File: config.mk
export PLATFORM = asap7
export DESIGN_NAME = serial_subtractor
export DESIGN_NICKNAME = d
export VERILOG_FILES = /design/src/rtl/serial_subtractor.sv
export SDC_FILE = /design/constraint.sdc
export NUM_CORES = 1
export LEC_CHECK = 0
export ABC_AREA = 0
export BUFFER_PORTS_ARGS = -buffer_cell BUFx2_ASAP7_75t_R
export CORE_MARGIN = 1
export CORE_UTILIZATION = 55
export CORNER = BC
export CTS_BUF_LIST = BUFx4_ASAP7_75t_R
export CTS_CLUSTER_DIAMETER = 20
export DETAILED_ROUTE_END_ITERATION = 6
export PLACE_DENSITY = 0.78
export SKIP_LAST_GASP = 1
export SLEW_MARGIN = 40
export SYNTH_ARGS = -nofsm -noshare
export SYNTH_HDL_FRONTEND = slang
export SYNTH_SLANG_ARGS = --single-unit
File: constraint.sdc
# times in ps, capacitances in fF
create_clock -name clk -period 247 [get_ports clk]
set_clock_uncertainty 5 [all_clocks]
set_input_delay 49.4 -clock clk [delete_from_list [all_inputs] [get_ports clk]]
set_output_delay 49.4 -clock clk [all_outputs]
set_load 2 [all_outputs]
File: src/rtl/serial_subtractor.sv
// Bit-serial subtractor: one full-subtractor cell computes a - b - bin, LSB first.
// Optional macro SERIAL_SUBTRACTOR_FLAGS_EN enables {N,Z,C,V}; otherwise flags read 4'b0000.
module serial_subtractor #(
  parameter int WIDTH = 16
) (
  input  logic             clk,
  input  logic             reset,
  input  logic             start,
  input  logic [WIDTH-1:0] a,
  input  logic [WIDTH-1:0] b,
  input  logic             bin,
  output logic             busy,
  output logic             done,
  output logic [WIDTH-1:0] diff,
  output logic             bout,
  output logic [3:0]       flags
);

  localparam logic [1:0] IDLE  = 2'd0;
  localparam logic [1:0] SHIFT = 2'd1;
  localparam logic [1:0] DONE  = 2'd2;

  logic [1:0]       state;
  logic [WIDTH-1:0] a_sh;
  logic [WIDTH-1:0] b_sh;
  logic [WIDTH-1:0] res;
  logic [WIDTH-1:0] cnt;
  logic             br;
  logic             d_bit;
  logic             br_next;
  logic             last;
  logic [WIDTH-1:0] res_next;

  assign d_bit    = a_sh[0] ^ b_sh[0] ^ br;
  assign br_next  = (~a_sh[0] & b_sh[0]) | (~a_sh[0] & br) | (b_sh[0] & br);
  assign res_next = {d_bit, res[WIDTH-1:1]};
  assign last     = (cnt == WIDTH'(WIDTH - 1));

  assign busy = (state == SHIFT);
  assign done = (state == DONE);

  // Any state other than SHIFT may accept a new operation, so DONE chains
  // straight into the next SHIFT without an idle cycle.
  always_ff @(posedge clk) begin
    if (reset) begin
      state <= IDLE;
      a_sh  <= '0;
      b_sh  <= '0;
      res   <= '0;
      cnt   <= '0;
      br    <= 1'b0;
      diff  <= '0;
      bout  <= 1'b0;
    end else begin
      case (state)
        SHIFT: begin
          a_sh <= a_sh >> 1;
          b_sh <= b_sh >> 1;
          br   <= br_next;
          res  <= res_next;
          cnt  <= cnt + WIDTH'(1);
          if (last) begin
            state <= DONE;
            diff  <= res_next;
            bout  <= br_next;
          end
        end
        default: begin
          if (start) begin
            state <= SHIFT;
            a_sh  <= a;
            b_sh  <= b;
            br    <= bin;
            cnt   <= '0;
          end else begin
            state <= IDLE;
          end
        end
      endcase
    end
  end

`ifdef SERIAL_SUBTRACTOR_FLAGS_EN
  logic       a_msb;
  logic       b_msb;
  logic [3:0] flags_r;

  // Operand sign bits are kept separately since the shift registers lose them.
  always_ff @(posedge clk) begin
    if (reset) begin
      a_msb   <= 1'b0;
      b_msb   <= 1'b0;
      flags_r <= 4'b0000;
    end else begin
      if (state != SHIFT && start) begin
        a_msb <= a[WIDTH-1];
        b_msb <= b[WIDTH-1];
      end
      if (state == SHIFT && last) begin
        flags_r <= {res_next[WIDTH-1],
                    (res_next == '0),
                    ~br_next,
                    (a_msb ^ b_msb) & (a_msb ^ res_next[WIDTH-1])};
      end
    end
  end

  assign flags = flags_r;
`else
  assign flags = 4'b0000;
`endif

endmodule
Word-level counts from Yosys, hierarchy flattened. Index checks and enable logic that the tools add are counted.

Add/subtract/negate cells: 1. Eq/ne operators: 4. Mux-type cells: 11. Bitwise operators: 8. Reduce and logical (&&, ||, !) cells: 3.

Operators with widths (count): $mux W15 (4); $mux W16 (2); $add A16 B1 Y16 const B (1); $eq A16 B4 Y1 const B (1); $mux W2 (2); $and A1 B1 Y1 (3); $mux W1 (3); $eq A2 B1 Y1 const B (1); $eq A2 B2 Y1 const B (1); $ne A2 B1 Y1 const B (1); $or A1 B1 Y1 (2); $reduce_and A2 Y1 (1); $reduce_bool A2 Y1 (1); $reduce_or A2 Y1 (1); $xor A1 B1 Y1 (2); $not A1 Y1 (1).

Register bits: 84. Output and inout bits: 23. Logic and storage cells: 37.

Logic depth before layout (Yosys ltp). Gate-level depths: netlist of the first run.

Depth after elaboration: 5. Gate-level depth with buffers: 7. Gate-level depth less buffers: 5.

Worst setup path before layout of the first run. No wires, ideal clock.

Path kind: reg2out. From: reg state[0]. To: out busy. Arrival: 142.8 ps. Required time: 192.6 ps. Setup slack: 49.8 ps. Cell stages (with the launch flop): 7. Cells stage by stage: DFFHQNx1 > BUFx2 > INVx2 > NAND2x1 > INVx2 > BUFx3 > BUFx6f.

Cells in the longest elaborated chain, start to end: 1.

RTL lines: from (decl) (RTL line 23) `logic [1:0] state;`; from (signal assigned) (RTL line 46) `state <= IDLE;`; from (signal assigned) (RTL line 63) `state <= DONE;`; from (signal assigned) (RTL line 70) `state <= SHIFT;`; $eq A2 B1 Y1 (RTL line 39) `assign busy = (state == SHIFT);`; to (decl) (RTL line 12) `output logic busy,`.

No other way between the ends.

Worst setup path after layout of the first run. Ends and elaborated chain as after synthesis.

==> flow_metrics.py, run 1 <==
metrics = {
    "final_layout": {
        "drive_above_1_share_pct": 32.9,
        "diodes": 0,
        "nNetsFinal": 482,
        "area_growth_pct": 8.72,
        "multi_input_area_sq_um": 27.7,
        "seq_area_sq_um": 24.2,
        "num-fill-cells": 539,
        "fin_cells": 524,
    },
    "timing": {
        "worstMarginPinSlew_ps": 104,
        "rsz0062_at_grt": "no",
        "slew_headroom_pct": 67.4,
        "finalHoldViolations": 0,
        "finalMaxSlewViolations": 0,
        "finalCriticalPeriod_ps": 235,
        "timing.fmax_mhz": 4260,
        "setup_violations": 0,
        "period_share_pct": 95.0,
        "setup_tns_ps": 0,
    },
    "power_and_ir_drop": {
        "p_per_area_nw_per_um2": 15700,
        "ir_drop_v": 0.00616,
        "clkPwrFrac_pct": 30.3,
        "leakage_nw": 33.5,
        "swShare_pct": 28.2,
        "p_sw_w": 0.000278,
        "comb_power_share_pct": 13.4,
        "seqPwrFrac_pct": 56.3,
        "internal_power_w": 0.000708,
    },
    "worst_hold_path": {
        "min_path_cells": 3,
        "hold_end": "b_sh[15]$_SDFFE_PP0P_",
        "hold_class": "in2reg",
        "min-delay-start": "b[15]",
    },
    "route": {
        "via_per_inst": 7.29,
        "dr.pass1.iters": 4,
        "drt_iter0_drc": 117,
        "drt_wl_total_um": 946,
        "wl_per_cell_um": 1.81,
        "drc": 0,
        "via_count": 3818,
        "ant_nets": 0,
    },
    "logic_synthesis": {
        "synth_cell_type_count": 33,
        "synth_async_sr_flop_share_pct": 0,
        "synth.avg_cell_area_sq_um": 0.142,
        "ys_seq_elements": 83,
        "ys.flop_type": "DFFHQNx1",
        "yosys_warnings": 1,
        "syn_inst": 407,
        "syn_area_sq_um": 57.7,
        "yosysSeqAreaShare_pct": 42.0,
    },
    "global_route": {
        "grt_use_total_pct": 8.12,
        "grt_pass1_wl_mm": 1.61,
        "gr-total-overflow": 0,
        "grt_max_degree": 52,
        "grt_pass1_vias": 3658,
    },
    "clocking": {
        "cts_root_buf": "BUFx4",
        "clk_path_buf_depth": 2,
        "clk_pin_slew_ps": 21,
        "numClockSinks": 83,
        "htreeDepth": 3,
        "cts-buffers-inserted": 9,
        "cts_hold_buf": 0,
        "worstSkewPairLatency_ps": 49,
        "cts_tree": "done",
    },
    "placement": {
        "dpl.hpwl_um": 650,
        "place_congestion": 0.516,
        "io_buffers": 54,
        "post-place-cells": 507,
    },
    "worst_setup_path": {
        "r2r_end": "b_sh[12]$_SDFFE_PP0P_",
        "startpoint_type": "flip-flop",
        "rr_worst_depth": 5,
        "rr_startpoint": "state[0]$_SDFFE_PP0P_",
        "required_ps": 193,
        "cp.arrival_ps": 180,
        "path_class": "reg2out",
        "reg2reg_slack_ps": 32,
        "path_max_fanout": 20,
        "critPathCaptureType": "output pin",
    },
    "die": {
        "initial_utilization_pct": 56.6,
        "dieWidth_um": 12.2,
        "rows": 37,
        "die_h_um": 12.2,
        "die-area_sq_um": 150,
        "pin_count": 59,
        "core_area_sq_um": 102,
    },
    "outcome": {
        "status": "complete, no violations",
    },
    "job": {
        "cap_viol_max_count": 0,
    },
}
-- cells in the final DEF (no fill, tap or decap), drive strengths merged, types with 3 or more instances in the layout --
cell	netlist	final
OA21	9	9
OR4	5	5
AOI211	30	30
NAND2	51	51
AND2	4	4
DFFHQN	83	83
OAI21	3	3
NOR3	4	4
AND5	6	6
OA211	49	49
AND4	5	5
OAI22	17	17
AO21	6	6
TIELO	1	4
AND3	7	7
NOR2	10	10
BUF	38	72
OR3	12	12
OR5	7	7
INV	48	54
AOI21	7	7
-- cells in the mapped netlist (all sizes together) (7+ instances only) --
cell / count / area (sq um)
AND3: 7 / 0.612
AOI21: 7 / 0.816
AOI211: 30 / 5.25
BUF: 38 / 3.65
DFFHQN: 83 / 24.2
INV: 48 / 2.13
NAND2: 51 / 4.46
NOR2: 10 / 0.875
OA21: 9 / 0.919
OA211: 49 / 5.72
OAI22: 17 / 2.48
OR3: 12 / 1.05
OR5: 7 / 0.816
-- through the flow --
step	utilization [%]	hold slack, ps	worst slack, ps	cell area, sq um	total power, W
2_1_floorplan	-	29.3	49.8	57.8	0.000689
3_3_place_gp	59.9	30.3	40.1	61.0	0.000704
3_5_place_dp	59.9	30.3	38.1	61.0	0.000705
4_1_cts	61.4	18.1	2.23	62.6	0.000990
5_1_grt	61.5	17.3	2.30	62.7	0.00101
6_report	61.5	19.4	12.3	62.7	0.000986
-- cells by family (layout without fill, tap and decap cells) --
kind of cell / after synthesis / count (layout) / share of synthesized area [%]
other: 1 / 4 / 0.0758
and+or+nand+nor: 113 / 113 / 19.2
DFF: 83 / 83 / 42.0
buffers and inverters: 86 / 126 / 10.0
xor gates and xnor gates: 1 / 1 / 0.278
adders and majority gates: 1 / 1 / 0.354
AOI/OAI and AO/OA: 122 / 122 / 28.1
-- power by group through the flow --
stage / logic, W / registers (W) / clock network (W)
final: 0.000132 / 0.000554 / 0.000299
after global routing: 0.000139 / 0.000556 / 0.000318
after CTS: 0.000132 / 0.000555 / 0.000303
after detailed placement: 0.000131 / 0.000574 / 0
after global placement: 0.000130 / 0.000574 / 0
after floorplan: 0.000119 / 0.000570 / 0
-- per-layer routing --
layer,vias up,global-route usage (%),wire [um]
M7,-,0,0
M6,0,0,0
M5,0,3.48,43
M4,53,2.38,94
M3,241,15.0,444
M2,2015,19.2,364
M1,1509,-,-
-- state kept, by name (all words and copies together) (netlist names) --
name / flops
a_sh: 16
b_sh: 16
cnt: 16
diff: 16
res: 15
state: 2
bout: 1
br: 1
-- worst max-delay path by stage --
stage / startpoint / end / slack [ps] / cells past startpoint
after floorplan: state[0]$_SDFFE_PP0P_ / busy / 50 / 6
after global placement: state[0]$_SDFFE_PP0P_ / busy / 40 / 4
after detailed placement: state[0]$_SDFFE_PP0P_ / b_sh[9]$_SDFFE_PP0P_ / 38 / 5
after CTS: state[0]$_SDFFE_PP0P_ / busy / 2 / 4
after global routing: state[1]$_SDFFE_PP0P_ / busy / 2 / 3
final: state[0]$_SDFFE_PP0P_ / busy / 12 / 4
-- cell type report --
class                      count  area share, %
multi-input combinational    237           44.1
sequential                    83           38.6
timing repair buffer          62           7.67
inverter                      48           3.44
tap                           74           3.44
clock buffer                  10           1.63
clock inverter                 6          0.814
tie                            4          0.279
-- what timing repair did --
action,in CTS,in global routing
setup endpoints to repair,1,1
endpoints found under the hold margin,0,0
gates resized for setup,3,0
setup buffers,0,1
cloned,0,0
-- critical path, stage by stage (launching register included) --
cell and delay, ps:
DFFHQNx2 49, INVx2 15, NAND2x1 20, INVx4 21, BUFx2 23
No activity file was read; power rests on OpenSTA's default activity.
==> run 2, diff against run 1 <==
Settings changed: PLACE_DENSITY 0.78 to 0.88.
==> flow_metrics.py, run 2 (synthesized netlist as in run 1, its figures left out) <==
metrics = {
    "clocking": {
        "cts_root_buf": "BUFx4",
        "numClockSinks": 83,
        "clk_path_buf_depth": 2,
        "clk_pin_slew_ps": 19,
        "cts_tree": "done",
        "htreeDepth": 3,
        "cts-buffers-inserted": 9,
        "cts_hold_buf": 0,
        "worstSkewPairLatency_ps": 48,
    },
    "timing": {
        "slew_headroom_pct": 70.8,
        "finalMaxSlewViolations": 0,
        "fin_ws_ps": 11.9,
        "timing.fmax_mhz": 4250,
        "rsz0062_at_grt": "no",
        "finalHoldViolations": 0,
        "worstMarginPinSlew_ps": 93.5,
        "period_share_pct": 95.2,
        "setup_tns_ps": 0,
        "finalCriticalPeriod_ps": 235,
        "setup_violations": 0,
    },
    "route": {
        "drt_wl_total_um": 950,
        "via_count": 3813,
        "drt_iter0_drc": 91,
        "ant_nets": 0,
        "dr.pass1.iters": 4,
        "wl_per_cell_um": 1.81,
        "drc": 0,
        "via_per_inst": 7.26,
    },
    "job": {
        "cap_viol_max_count": 0,
    },
    "worst_setup_path": {
        "required_ps": 193,
        "reg2reg_slack_ps": 35,
        "critPathCaptureType": "output pin",
        "path_class": "reg2out",
        "cp.arrival_ps": 181,
        "path_max_fanout": 19,
        "startpoint_type": "flip-flop",
    },
    "die": {
        "rows": 37,
        "die_h_um": 12.2,
        "core_area_sq_um": 102,
        "pin_count": 59,
        "dieWidth_um": 12.2,
        "initial_utilization_pct": 56.6,
        "die-area_sq_um": 150,
    },
    "placement": {
        "pre_cts_slack_ps": 39.3,
        "io_buffers": 54,
        "dpl.hpwl_um": 676,
        "placedInstanceArea_sq_um": 61.1,
        "place_congestion": 0.524,
    },
    "final_layout": {
        "final_common_cell": "DFFHQNx1",
        "nNetsFinal": 483,
        "final_area_sq_um": 62.8,
        "area_growth_pct": 8.85,
        "diodes": 0,
        "multi_input_area_sq_um": 27.7,
        "final_cell_mix": "DFFHQNx1, BUFx2, NAND2x1",
        "seq_area_sq_um": 24.2,
        "num-fill-cells": 493,
        "drive_above_1_share_pct": 33.0,
    },
    "worst_hold_path": {
        "hold_class": "in2reg",
    },
    "power_and_ir_drop": {
        "internal_power_w": 0.000708,
        "leakage_nw": 33.5,
        "swShare_pct": 28.2,
        "clkPwrFrac_pct": 30.2,
        "comb_power_share_pct": 13.5,
        "seqPwrFrac_pct": 56.3,
        "p_sw_w": 0.000277,
        "p_per_area_nw_per_um2": 15700,
        "ir_drop_v": 0.00642,
    },
    "global_route": {
        "gr-total-overflow": 0,
        "grt_use_total_pct": 7.91,
        "grt_pass1_wl_mm": 1.58,
        "grt_pass1_vias": 3649,
        "grt_max_degree": 52,
    },
    "outcome": {
        "status": "complete, no violations",
    },
}
[run 2: cell type report]
cell class / count / share of cell area, %
clock buffer: 10 / 1.63
clock inverter: 6 / 0.790
inverter: 48 / 3.44
tap: 74 / 3.44
timing repair buffer: 63 / 7.80
sequential: 83 / 38.6
multi-input combinational: 237 / 44.1
tie: 4 / 0.279
[run 2: timing repair]
item	CTS	global route
setup buffers	0	1
gates resized for setup	2	1
gates cloned	0	0
endpoints found under the setup margin	1	1
[run 2: critical path: stages (launching register included)]
cell and delay, ps:
DFFHQNx2 50, INVx2 16, NAND2x1 21, INVx4 21
BUFx2 23
[run 2: metrics by stage]
step	hold WS, ps	util (%)	instances	total power, W
floorplan	29.3	-	410	0.000689
finish	4.58	61.6	525	0.000985
global placement	30.2	60.0	508	0.000703
detailed placement	30.3	60.0	508	0.000705
CTS	4.40	61.5	524	0.000986
global route	2.58	61.6	525	0.00101
[run 2: power by group through the flow]
stage / registers [W] / clock network [W] / logic (W)
2_1_floorplan: 0.000570 / 0 / 0.000119
3_5_place_dp: 0.000574 / 0 / 0.000131
5_1_grt: 0.000556 / 0.000313 / 0.000139
6_report: 0.000555 / 0.000297 / 0.000133
3_3_place_gp: 0.000574 / 0 / 0.000130
4_1_cts: 0.000556 / 0.000298 / 0.000132
[run 2: worst paths after layout]
path,cells after the start,start,end
max,4,state[0]$_SDFFE_PP0P_,busy
min,2,reset,cnt[6]$_SDFFE_PP0P_
max reg2reg,5,state[0]$_SDFFE_PP0P_,b_sh[14]$_SDFFE_PP0P_
min reg2reg,1,res[6]$_SDFFE_PP0P_,diff[5]$_SDFFE_PP0P_
[run 2: routing by layer]
layer | up-vias | global-route usage, % | routed length (um)
M4 | 58 | 2.27 | 81
M2 | 2026 | 17.4 | 355
M5 | 0 | 3.90 | 51
M1 | 1511 | - | -
M6 | 0 | 0 | 0
M3 | 218 | 15.3 | 461
M7 | - | 0 | 0
